### src/rtl/bin_to_bcd_seq_if.sv
// Handshake and data bundle between the display-select stage and the BCD converter.
interface bin_to_bcd_seq_if #(
  parameter int NBITS   = 22,
  parameter int NDIGITS = 7
);
  logic                   Start;
  logic [NBITS-1:0]       BinIn;
  logic [4*NDIGITS-1:0]   BcdOut;
  logic                   Busy;
  logic                   Done;
  logic                   Overflow;

  modport master (
    output Start, BinIn,
    input  BcdOut, Busy, Done, Overflow
  );

  modport slave (
    input  Start, BinIn,
    output BcdOut, Busy, Done, Overflow
  );
endinterface

### src/rtl/bin_to_bcd_seq.sv
// Sequential double-dabble binary-to-BCD converter, one input bit per clock,
// with a held result register so the displays never see partial digits.
module bin_to_bcd_seq #(
  parameter int NBITS   = 22,
  parameter int NDIGITS = 7
) (
  input  logic             Clk,
  input  logic             Reset,
  bin_to_bcd_seq_if.slave  bus
);

  localparam int BW = 4 * NDIGITS;
  localparam int CW = $clog2(NBITS + 1);

  typedef enum logic {IDLE, CONV} state_t;

  state_t           state_q;
  logic [NBITS-1:0] shift_q;
  logic [BW-1:0]    scratch_q;
  logic [CW-1:0]    cnt_q;
  logic             sticky_q;
  logic [BW-1:0]    bcd_q;
  logic             ovf_q;
  logic             busy_q;
  logic             done_q;

  logic [BW-1:0]    adj_d;
  logic [BW-1:0]    scratch_d;
  logic [NBITS-1:0] shift_d;
  logic             carry_d;

  function automatic logic [3:0] add3(input logic [3:0] d);
    return (d >= 4'd5) ? (d + 4'd3) : d;
  endfunction

  // Adjust every digit in parallel, then shift {scratch, shift} left by one.
  always_comb begin
    adj_d = scratch_q;
    for (int k = 0; k < NDIGITS; k++) begin
      adj_d[4*k +: 4] = add3(scratch_q[4*k +: 4]);
    end
    {carry_d, scratch_d, shift_d} = {adj_d, shift_q, 1'b0};
  end

  always_ff @(posedge Clk or posedge Reset) begin
    if (Reset) begin
      state_q   <= IDLE;
      shift_q   <= '0;
      scratch_q <= '0;
      cnt_q     <= '0;
      sticky_q  <= 1'b0;
      bcd_q     <= '0;
      ovf_q     <= 1'b0;
      busy_q    <= 1'b0;
      done_q    <= 1'b0;
    end else begin
      done_q <= 1'b0;
      case (state_q)
        IDLE: begin
          if (bus.Start) begin
            shift_q   <= bus.BinIn;
            scratch_q <= '0;
            sticky_q  <= 1'b0;
            cnt_q     <= CW'(NBITS);
            busy_q    <= 1'b1;
            state_q   <= CONV;
          end
        end
        CONV: begin
          scratch_q <= scratch_d;
          shift_q   <= shift_d;
          cnt_q     <= cnt_q - CW'(1);
          sticky_q  <= sticky_q | carry_d;
          // Last bit: publish result and the overflow including this cycle's carry.
          if (cnt_q == CW'(1)) begin
            bcd_q   <= scratch_d;
            ovf_q   <= sticky_q | carry_d;
            done_q  <= 1'b1;
            busy_q  <= 1'b0;
            state_q <= IDLE;
          end
        end
        default: state_q <= IDLE;
      endcase
    end
  end

  assign bus.BcdOut   = bcd_q;
  assign bus.Overflow = ovf_q;
  assign bus.Busy     = busy_q;
  assign bus.Done     = done_q;

endmodule
### src/flat_wrapper.sv
// flat-port wrapper written by rule: the top's interface ports become plain ports
module bin_to_bcd_seq_flat 
#(
  parameter int NBITS   = 22,
  parameter int NDIGITS = 7
)
  (Clk, Reset, bus_Start, bus_BinIn, bus_BcdOut, bus_Busy, bus_Done, bus_Overflow);
  bin_to_bcd_seq_if #(.NBITS(NBITS), .NDIGITS(NDIGITS)) bus_i ();
  input  logic Clk;
  input  logic Reset;
  input wire logic [$bits(bus_i.Start)-1:0] bus_Start;
  input wire logic [$bits(bus_i.BinIn)-1:0] bus_BinIn;
  output wire logic [$bits(bus_i.BcdOut)-1:0] bus_BcdOut;
  output wire logic [$bits(bus_i.Busy)-1:0] bus_Busy;
  output wire logic [$bits(bus_i.Done)-1:0] bus_Done;
  output wire logic [$bits(bus_i.Overflow)-1:0] bus_Overflow;
  assign bus_i.Start = bus_Start;
  assign bus_i.BinIn = bus_BinIn;
  assign bus_BcdOut = bus_i.BcdOut;
  assign bus_Busy = bus_i.Busy;
  assign bus_Done = bus_i.Done;
  assign bus_Overflow = bus_i.Overflow;
  bin_to_bcd_seq #(.NBITS(NBITS), .NDIGITS(NDIGITS)) u_core (.Clk(Clk), .Reset(Reset), .bus(bus_i));
endmodule
### config.mk
export PLATFORM = asap7
export DESIGN_NAME = bin_to_bcd_seq_flat
export DESIGN_NICKNAME = d
export VERILOG_FILES = /design/src/rtl/bin_to_bcd_seq_if.sv /design/src/rtl/bin_to_bcd_seq.sv /design/src/flat_wrapper.sv
export SDC_FILE = /design/constraint.sdc
export NUM_CORES = 1
export LEC_CHECK = 0
export ABC_AREA = 0
export BUFFER_PORTS_ARGS = -buffer_cell BUFx4_ASAP7_75t_R
export CAP_MARGIN = 10
export CORE_MARGIN = 0.5
export CORE_UTILIZATION = 59
export CORNER = TC
export DETAILED_ROUTE_END_ITERATION = 6
export HOLD_SLACK_MARGIN = 2.0
export PLACE_DENSITY_LB_ADDON = 0.1
export SYNTH_ARGS = -nofsm -noshare
export SYNTH_HDL_FRONTEND = slang
export SYNTH_SLANG_ARGS = --single-unit
export TNS_END_PERCENT = 50
### constraint.sdc
# times in ps, capacitances in fF
create_clock -name Clk -period 420 [get_ports Clk]
set_input_delay 105 -clock Clk [delete_from_list [all_inputs] [get_ports Clk]]
set_output_delay 105 -clock Clk [all_outputs]
set_load 0.5 [all_outputs]
* After elaboration in Yosys (flattened, before gate mapping) *
Cells that the tools add are included.
W data, S select, Z words.

storage, ports and cells
  output and inout bits = 31
  bits in registers = 88
  bits of input ports = 25
  logic and storage cells = 54

cells by class
  reduce and logical (&&, ||, !) cells = 2
  $add $sub $neg = 8
  bitwise operators = 2
  equal/unequal tests = 3
  mux-type cells = 23
  magnitude comparators = 7

operators by type and width
  kind                   number
  $pmux W28 S2           1
  $pmux W22 S2           1
  $add A4 B2 Y4 const B  7
  $ge A4 B3 Y1 const B   7
  $mux W28               1
  $mux W4                7
  $mux W22               1
  $pmux W5 S2            1
  $mux W1                7
  $pmux W1 S2            3
  $eq A5 B1 Y1 const B   1
  $mux W5                1
  $sub A5 B1 Y5 const B  1
  $ne A2 B2 Y1 const B   2
  $reduce_and A2 Y1      2
  $not A1 Y1             1
  $or A1 B1 Y1           1

* Logic depth before layout (Yosys ltp) *
Gate-level depths: netlist of the first run.

  word-level depth = 4
  mapped depth = 6

* Worst setup path after synthesis of the first run *
No wires, ideal clock.

  kind = input port to flip-flop
  from = in bus_Start
  to = reg u_core.shift_q[10]
  arrival time = 236.7 ps
  path slack = 157.8 ps
  cell stages on the path = 5
  setup time = 25.5 ps
  required time = 394.5 ps
  cells stage by stage = BUFx2 > BUFx2 > NAND2x1 > OA211x2 > AOI21x1

on the way
  longest elaborated chain between the ends = 1

ends and longest elaborated chain
  what                    RTL line              RTL
  start: declaration      flat_wrapper.sv:11    input wire logic [$bits(bus_i.Start)-1:0] bus_Start;
  $ne A2 B2 Y1 (no line)  n/a
  end signal: assignment  bin_to_bcd_seq.sv:61  shift_q <= bus.BinIn;
  end signal: assignment  bin_to_bcd_seq.sv:71  shift_q <= shift_d;
  end: declaration        bin_to_bcd_seq.sv:18  logic [NBITS-1:0] shift_q;

Every way passes these cells.
A chain may end at the register's enable or synchronous reset.

* Worst setup path in the final report of the first run *
  from = reg u_core.state_q
  to = reg u_core.shift_q[2]

on the way
  longest elaborated chain between the ends = 2

ends and longest elaborated chain
  what                                                 RTL line              RTL
  start: declaration                                   bin_to_bcd_seq.sv:17  state_t state_q;
  start signal: assignment                             bin_to_bcd_seq.sv:47  state_q <= IDLE;
  start signal: assignment                             bin_to_bcd_seq.sv:66  state_q <= CONV;
  start signal: assignment                             bin_to_bcd_seq.sv:80  state_q <= IDLE;
  $not A1 Y1                                           bin_to_bcd_seq.sv:58  case (state_q)
  $pmux W22 S2 / $ne A2 B2 Y1 (equally long branches)  n/a

Parallel ways exist; a longest one is shown, timed or not.

==> flow_summary.yaml, run 1 <==
sta:
  setup_viol: 0
  timing.hold.ws_ps: 49.1
  report.final.slew_viol_count: 0
  rsz0062_at_grt: "no"
  timing.fmax_ghz: 3.47
  skew_ps: 6.25
  tns_ps: 0
  maxSlewHeadroom_pct: 40.0
  finalCritPeriodShare_pct: 68.6
  worstMarginPinSlew_ps: 192
  finalHoldViolations: 0
  finalWorstPathRequiredPeriod_ps: 288
placement:
  hpwl_um: 700
  gp_congestion: 0.514
  post_dp_cell_area_um2: 76.3
  dp.cells: 645
  io_buffers: 55
clock_tree:
  cts_tree: "done"
  hold_buffers: 0
  post_cts_resized: 0
  cts_inserted_buffers: 9
  post_cts.repair.setup_buffers: 0
  clock_sink_count: 88
  clk_pin_slew_worst_paths_ps: 37
  cts_buffer_depth: 2
  cts_root_buffer: "BUFx2"
  htreeDepth: 3
  clock_latency_ps: 66
synth:
  synth_cell_types: 26
  synthFlopType: "DFFASRHQNx1"
  syn_area_per_cell_um2: 0.148
  syn_area_um2: 67.1
  async_reset_ff_share_pct: 100
  ys_seq_elements: 88
  synth-seq-area-share_pct: 49.7
  yosysTopAreaCell: "DFFASRHQNx1"
  ys_warn_count: 1
  ys_top_cells_by_count: "DFFASRHQNx1 (88), NAND2x1 (60), INVx1 (52)"
  synth.most_common_cell: "DFFASRHQNx1"
  synthCells: 454
  synth_area_leaders: "DFFASRHQNx1 (50%), NAND2x1 (7.8%), OAI21x1 (6.4%)"
  synth.top_cell.area_share_pct: 49.7
die:
  dieArea_um2: 136
  dieHeight_um: 11.7
  start_util_pct: 60.2
  pin_count: 56
  die_w_um: 11.7
  core_area_um2: 111
  rows: 39
run:
  drv_cap: 0
setup_path:
  path_class: "reg2reg"
  start_kind: "flop"
  required_ps: 466
  worstSetupEndpointType: "flop"
  arrival_ps: 334
  cp_max_fo: 69
cells_and_area:
  diodes: 0
  layout-area-overhead-vs-synth_pct: 15.8
  nNetsFinal: 603
  drive_gt1_share_pct: 28.2
  ff_latch_area_um2: 33.4
  stdcell_area_um2: 77.6
  layoutNonFillerInstCount: 660
  multi_input_area_um2: 28.2
  fillers: 618
power_and_ir_drop:
  power_mw: 1.19
  p_leak_nw: 51.3
  p_per_area_nw_per_um2: 15400
  ir_drop_v: 0.00745
global_route:
  grt_use_total_pct: 9.93
  grt_max_degree: 70
  use_m2_pct: 23.1
  grt_pass1_vias: 3992
  use_m3_pct: 20.6
  grt_pass1_wl_um: 1780
  grt.busiest_layer: "M2"
  grt_overflow: 0
  use_m4_pct: 2.60
drt:
  wl_m2_um: 390
  wire_per_inst_um: 1.57
  m4_length_um: 81
  drtPass1Iterations: 4
  drcViolationCount: 0
  vias: 4338
  ant_nets: 0
  route.m3.wl_um: 541
  routed_wirelength_um: 1040
  via_per_inst: 6.57
  drtIter0Drc: 127
run_status:
  outcome: "finished, final reports clean"
worst_hold_path:
  hp-class: "reg2reg"
## critical path: stages (launching register included)
cell and delay (ps):
DFFASRHQNx1 75, BUFx3 79, OA211x2 84, AOI21x1 15
## routing by layer
layer / up-vias / share of wire [%]
M4: 38 / 7.8
M5: 0 / 2.3
M2: 2412 / 38
M1: 1656 / -
M6: 0 / 0
M3: 232 / 52
M7: - / 0
## logic make-up after synthesis
logic type / Yosys count / share of synthesized area (%)
xor gates and xnor gates: 8 / 1.91
and+or+nand+nor: 104 / 13.8
DFF: 88 / 49.7
other: 1 / 0.0652
buffers and inverters: 88 / 8.18
AOI/OAI and AO/OA: 165 / 26.3
## through the flow
step           setup slack (ps)  util [%]
2_1_floorplan              83.6         -
3_3_place_gp                119      68.5
3_5_place_dp                117      68.5
4_1_cts                     137      69.7
5_1_grt                     125      69.7
6_report                    132      69.7
## where the power goes
group          switching, mW  leakage (nW)  internal [mW]
Clock                 0.0757          1.36         0.0466
Sequential             0.124          14.9          0.402
Combinational          0.232          35.1          0.314
Total                  0.432          51.3          0.763
## state kept, by name (all words and copies together), names as in the netlist
register             count
u_core.scratch_q        28
u_core.bus.BcdOut       28
u_core.state_q           1
u_core.shift_q          22
u_core.bus.Busy          1
u_core.bus.Overflow      1
u_core.cnt_q             5
u_core.sticky_q          1
u_core.bus.Done          1
## worst paths after layout
| check | start | end | slack, ps | cells past startpoint |
|---|---|---|---|---|
| worst max-delay path | u_core.state_q$_DFF_PP0_ | u_core.shift_q[2]$_DFFE_PP0P_ | 132 | 3 |
| worst min-delay path | u_core.shift_q[18]$_DFFE_PP0P_ | u_core.shift_q[19]$_DFFE_PP0P_ | 49 | 1 |
| worst max register to register | u_core.state_q$_DFF_PP0_ | u_core.shift_q[2]$_DFFE_PP0P_ | 132 | 3 |
| worst min register to register | u_core.shift_q[18]$_DFFE_PP0P_ | u_core.shift_q[19]$_DFFE_PP0P_ | 49 | 1 |
| max in group asynchronous | Reset | u_core.bus.BcdOut[3]$_DFFE_PP0P_ | 249 | 3 |
| min in group asynchronous | Reset | u_core.bus.BcdOut[19]$_DFFE_PP0P_ | 71 | 2 |
## placed cells by master (no fill, tap or decap), types with 13 or more instances in the layout
cell	Yosys	final
OA21x2	42	42
BUFx2	26	13
INVx1	52	50
OAI21x1	37	37
AND3x1	16	16
AO21x1	39	39
BUFx4	0	55
OA211x2	22	22
DFFASRHQNx1	88	88
TIEHIx1	1	88
AOI21x1	22	22
NAND2x1	60	60
## cell type report
class / count / area share (%)
sequential: 88 / 43.0
multi-input combinational: 277 / 36.3
timing repair buffer: 61 / 8.06
tie: 88 / 4.96
inverter: 53 / 3.14
tap: 78 / 2.93
clock buffer: 15 / 1.67
(Power assumes the default switching activity.)
==> run 2, diff against run 1 <==
--- a/config.mk
+++ b/config.mk
@@ -9,7 +9,7 @@
 export BUFFER_PORTS_ARGS = -buffer_cell BUFx4_ASAP7_75t_R
 export CAP_MARGIN = 10
 export CORE_MARGIN = 0.5
-export CORE_UTILIZATION = 59
+export CORE_UTILIZATION = 53
 export CORNER = TC
 export DETAILED_ROUTE_END_ITERATION = 6
 export HOLD_SLACK_MARGIN = 2.0
==> constraint.sdc (replaced) <==
# times in ps, capacitances in fF
create_clock -name Clk -period 240 [get_ports Clk]
set_input_delay 60 -clock Clk [delete_from_list [all_inputs] [get_ports Clk]]
set_output_delay 60 -clock Clk [all_outputs]
set_load 0.5 [all_outputs]
==> flow_summary.yaml, run 2 (same netlist as run 1, synthesis figures left out) <==
sta:
  timing.fmax_ghz: 4.07
  setup_ws_ps: -5.53
  maxSlewHeadroom_pct: 71.9
  finalCritPeriodShare_pct: 102
  setup_viol: 20
  report.final.slew_viol_count: 0
  skew_ps: 4.01
  rsz0062_at_grt: "yes"
  tns_ps: -56.5
  finalWorstPathRequiredPeriod_ps: 246
  worstMarginPinSlew_ps: 90.1
  finalHoldViolations: 0
setup_path:
  cp_slowest_cell: "DFFASRHQNx1"
  reg2regPathDepth: 6
  path_class: "reg2reg"
  r2r-start: "u_core.cnt_q[2]$_DFFE_PP0P_"
  required_ps: 286
  worstReg2RegEnd: "u_core.bus.BcdOut[22]$_DFFE_PP0P_"
  cp_max_fo: 7
  slowest_delay_ps: 65
  crit_family: "simple AND/OR/NAND/NOR gates"
  start_kind: "flop"
  regToRegSetupSlack_ps: -6
  crit_chain: "NAND2x1 > OR5x1 > BUFx6f > BUFx12f > NAND2x2 > OA21x2"
  critical_path_buf_inv_count: 2
  worstSetupEndpointType: "flop"
  arrival_ps: 291
die:
  dieArea_um2: 150
  die_w_um: 12.2
  core_area_um2: 124
  start_util_pct: 54.2
  dieHeight_um: 12.2
  pin_count: 56
  rows: 41
cells_and_area:
  layout-area-overhead-vs-synth_pct: 21.4
  drive_gt1_share_pct: 31.5
  multi_input_area_um2: 28.3
  nNetsFinal: 629
  fillers: 671
  diodes: 0
  ff_latch_area_um2: 33.4
  final_cell_mix: "DFFASRHQNx1 (88), TIEHIx1 (88), BUFx4 (62)"
drt:
  wire_per_inst_um: 1.66
  via_per_inst: 6.48
  routed_wirelength_um: 1150
  m4_length_um: 80
  drtIter0Drc: 125
  vias: 4464
  ant_nets: 0
  drcViolationCount: 0
  wl_m2_um: 438
  drtPass1Iterations: 4
  route.m3.wl_um: 595
clock_tree:
  hold_buffers: 0
  cts_root_buffer: "BUFx4"
  clock_sink_count: 88
  clk_pin_slew_worst_paths_ps: 24
  clock_latency_ps: 64
  htreeDepth: 3
  cts_buffer_depth: 2
  cts_inserted_buffers: 9
  cts_tree: "done"
run_status:
  violations: "setup timing"
  outcome: "finished with violations"
placement:
  hpwl_um: 830
  dp_worst_setup_slack_ps: -1.51
  gp_congestion: 0.518
  io_buffers: 55
power_and_ir_drop:
  ir_drop_v: 0.0164
  p_per_area_nw_per_um2: 26900
  p_switching_uw: 777
  p_int_mw: 1.41
  clockPowerShare_pct: 11.4
  swShare_pct: 35.5
  pwr-share-comb_pct: 46.8
  power_mw: 2.19
  power_frac_seq_pct: 41.8
  p_leak_nw: 58.6
run:
  drv_cap: 0
global_route:
  grt_pass1_vias: 4293
  grt_pass1_wl_um: 1920
  grt_overflow: 0
  grt_max_degree: 39
  grt_use_total_pct: 9.81
worst_hold_path:
  hp-class: "in2async"
==> run 2: worst max-delay path by stage <==
stage	startpoint	end	cells past startpoint
floorplan	u_core.cnt_q[2]$_DFFE_PP0P_	u_core.bus.BcdOut[25]$_DFFE_PP0P_	6
global placement	u_core.cnt_q[2]$_DFFE_PP0P_	u_core.bus.BcdOut[22]$_DFFE_PP0P_	6
detailed placement	u_core.cnt_q[2]$_DFFE_PP0P_	u_core.bus.BcdOut[22]$_DFFE_PP0P_	6
CTS	u_core.cnt_q[4]$_DFFE_PP0P_	u_core.bus.BcdOut[17]$_DFFE_PP0P_	6
global route	u_core.cnt_q[2]$_DFFE_PP0P_	u_core.bus.BcdOut[15]$_DFFE_PP0P_	6
finish	u_core.cnt_q[2]$_DFFE_PP0P_	u_core.bus.BcdOut[22]$_DFFE_PP0P_	6
==> run 2: power groups by stage <==
| stage | clock network, mW | registers, mW | logic [mW] |
|---|---|---|---|
| floorplan | 0 | 0.874 | 0.826 |
| global placement | 0 | 0.920 | 0.993 |
| detailed placement | 0 | 0.925 | 1.01 |
| CTS | 0.253 | 0.914 | 1.02 |
| global route | 0.267 | 0.930 | 1.08 |
| finish | 0.250 | 0.915 | 1.03 |
==> run 2: area by class of cell <==
type                       count  area share (%)
tie                           88            4.73
clock buffer                  14            1.95
multi-input combinational    277            34.8
inverter                      53            2.99
tap                           82            2.94
sequential                    88            41.0
timing repair buffer          87            11.6
==> run 2: through the flow <==
| stage | utilization [%] | std cells | cell area, um2 | hold WS [ps] |
|---|---|---|---|---|
| floorplan | - | 541 | 70.9 | 54.1 |
| global placement | 63.7 | 670 | 78.9 | 54.6 |
| detailed placement | 63.7 | 670 | 78.9 | 55.7 |
| CTS | 65.5 | 687 | 81.0 | 14.9 |
| global route | 65.8 | 689 | 81.4 | 11.6 |
| finish | 65.8 | 689 | 81.4 | 13.9 |
==> run 2: routing by layer <==
layer | share of wire [%] | track usage (%)
M2 | 38 | 22.7
M4 | 7.0 | 2.01
M3 | 52 | 20.2
M7 | 0 | 0
M6 | 0 | 0
M5 | 2.6 | 3.38
==> run 2: what timing repair did <==
| item | CTS | global route |
|---|---|---|
| gates resized for setup | 5 | 8 |
| pin swaps | 1 | 1 |
| endpoints found under the setup margin | 15 | 22 |
| hold endpoints to repair | 0 | 0 |
| setup buffers | 3 | 1 |
| cloned | 0 | 1 |
==> run 3, diff against run 2 <==
--- a/config.mk
+++ b/config.mk
@@ -14,6 +14,7 @@
 export DETAILED_ROUTE_END_ITERATION = 6
 export HOLD_SLACK_MARGIN = 2.0
 export PLACE_DENSITY_LB_ADDON = 0.1
+export RECOVER_POWER = 25
 export SYNTH_ARGS = -nofsm -noshare
 export SYNTH_HDL_FRONTEND = slang
 export SYNTH_SLANG_ARGS = --single-unit
==> flow_summary.yaml, run 3 (same netlist as run 1, synthesis figures left out) <==
run_status:
  outcome: "finished with violations"
  violations: "setup timing"
drt:
  wire_per_inst_um: 1.66
  drtPass1Iterations: 4
  m4_length_um: 81
  drtIter0Drc: 125
  via_per_inst: 6.48
  ant_nets: 0
  vias: 4466
  wl_m2_um: 437
  route.m3.wl_um: 596
  drcViolationCount: 0
  routed_wirelength_um: 1150
cells_and_area:
  final_cell_mix: "DFFASRHQNx1 (88), TIEHIx1 (88), BUFx4 (62)"
  final_util_pct: 65.6
  diodes: 0
  drive_gt1_share_pct: 31.3
  nNetsFinal: 629
  layout-area-overhead-vs-synth_pct: 21.1
clock_tree:
  cts_buffer_depth: 2
  cts_inserted_buffers: 9
  cts_tree: "done"
  cts_root_buffer: "BUFx4"
  clock_sink_count: 88
  clk_pin_slew_worst_paths_ps: 24
  htreeDepth: 3
  clock_latency_ps: 64
setup_path:
  slowest_delay_ps: 65
  path_class: "reg2reg"
  cp-startpoint: "u_core.cnt_q[2]$_DFFE_PP0P_"
  cp_max_fo: 7
  crit_chain: "NAND2x1 > OR5x1 > BUFx6f > BUFx12f > NAND2x2 > OA21x2"
  worstSetupEndpointType: "flop"
  endpoint: "u_core.bus.BcdOut[22]$_DFFE_PP0P_"
  required_ps: 286
  r2r-start: "u_core.cnt_q[2]$_DFFE_PP0P_"
  arrival_ps: 291
  reg2regPathDepth: 6
  start_kind: "flop"
  cp_slowest_cell: "DFFASRHQNx1"
  regToRegSetupSlack_ps: -6
  worstReg2RegEnd: "u_core.bus.BcdOut[22]$_DFFE_PP0P_"
placement:
  io_buffers: 55
  hpwl_um: 830
  gp_congestion: 0.518
global_route:
  grt_max_degree: 39
  grt_use_total_pct: 9.81
  grt_overflow: 0
  grt_pass1_vias: 4293
  grt_pass1_wl_um: 1920
die:
  dieHeight_um: 12.2
  start_util_pct: 54.2
  rows: 41
  pin_count: 56
  dieArea_um2: 150
  die_w_um: 12.2
  core_area_um2: 124
sta:
  report.final.slew_viol_count: 0
  finalHoldViolations: 0
  setup_ws_ps: -5.53
  timing.fmax_ghz: 4.07
  finalWorstPathRequiredPeriod_ps: 246
  worstMarginPinSlew_ps: 234
  setup_viol: 20
  finalCritPeriodShare_pct: 102
  rsz0062_at_grt: "yes"
  maxSlewHeadroom_pct: 27.0
  skew_ps: 4.01
worst_hold_path:
  hold_depth: 2
  hp-class: "in2reg"
run:
  drv_cap: 0
power_and_ir_drop:
  power_mw: 2.19
  p_per_area_nw_per_um2: 27000
  p_leak_nw: 58.2
  ir_drop_v: 0.0164
==> run 3: cell count changes in the layout (fill, tap and decap cells not counted) <==
cell and change:
BUFx6f -2, BUFx2 +2, INVx3 -1, INVx1 +1
==> run 3: how the worst min path moves through the flow <==
stage                              startpoint  slack, ps                                to
5_1_grt                          bus_BinIn[0]         29     u_core.shift_q[0]$_DFFE_PP0P_
4_1_cts                                 Reset         15  u_core.scratch_q[10]$_DFFE_PP0P_
3_3_place_gp   u_core.shift_q[14]$_DFFE_PP0P_         55    u_core.shift_q[15]$_DFFE_PP0P_
2_1_floorplan   u_core.shift_q[9]$_DFFE_PP0P_         54    u_core.shift_q[10]$_DFFE_PP0P_
3_5_place_dp   u_core.shift_q[11]$_DFFE_PP0P_         56    u_core.shift_q[12]$_DFFE_PP0P_
6_report                         bus_BinIn[0]         34     u_core.shift_q[0]$_DFFE_PP0P_
==> run 3: final cells by class <==
type	instances	area [um2]
Tie cell	88	3.85
Tap cell	82	2.39
Sequential cell	88	33.4
Inverter	53	2.41
Multi-Input combinational cell	277	28.3
Clock buffer	14	1.59
Fill cell	673	42.5
Timing Repair Buffer	87	9.32
==> run 3: layer usage <==
layer  global-route usage (%)  share of wire [%]  vias to the layer above
M5                       3.38                2.6                        0
M3                       20.2                 52                      224
M7                          0                  0                        -
M2                       22.7                 38                     2497
M4                       2.01                7.1                       38
M6                          0                  0                        0
M1                          -                  -                     1707
==> run 3: critical path: cells and delay by family (launching register included) <==
family          cells  cell delay, ps
compound gates      1              23
flops               1              65
buf+inv             2              55
simple gates        3              78
==> run 3: what timing repair did <==
action                                  in CTS  in global routing
gates cloned                                 0                  1
pin swaps                                    1                  1
hold buffers                                 0                  0
resized for setup                            5                  8
setup buffers                                3                  1
endpoints found under the setup margin      15                 22
hold endpoints to repair                     0                  0
==> run 3: report_power, final <==
group / leakage [nW] / total, mW / switching, mW / internal, mW
registers: 14.9 / 0.915 / 0.208 / 0.707
logic: 41.4 / 1.03 / 0.437 / 0.589
clock network: 1.93 / 0.250 / 0.132 / 0.117
==> run 3: through the flow <==
step                      hold slack [ps]  setup WS [ps]  instances  cell area [um2]  setup TNS [ps]
after floorplan                      54.1           9.94        541             70.9               0
after global placement               54.6           9.32        670             78.9               0
after detailed placement             55.7          -1.51        670             78.9           -2.20
after CTS                            14.9          -2.60        687             81.0           -18.9
after global routing                 28.5          -9.72        689             81.2            -153
final                                33.6          -5.53        689             81.2           -56.6
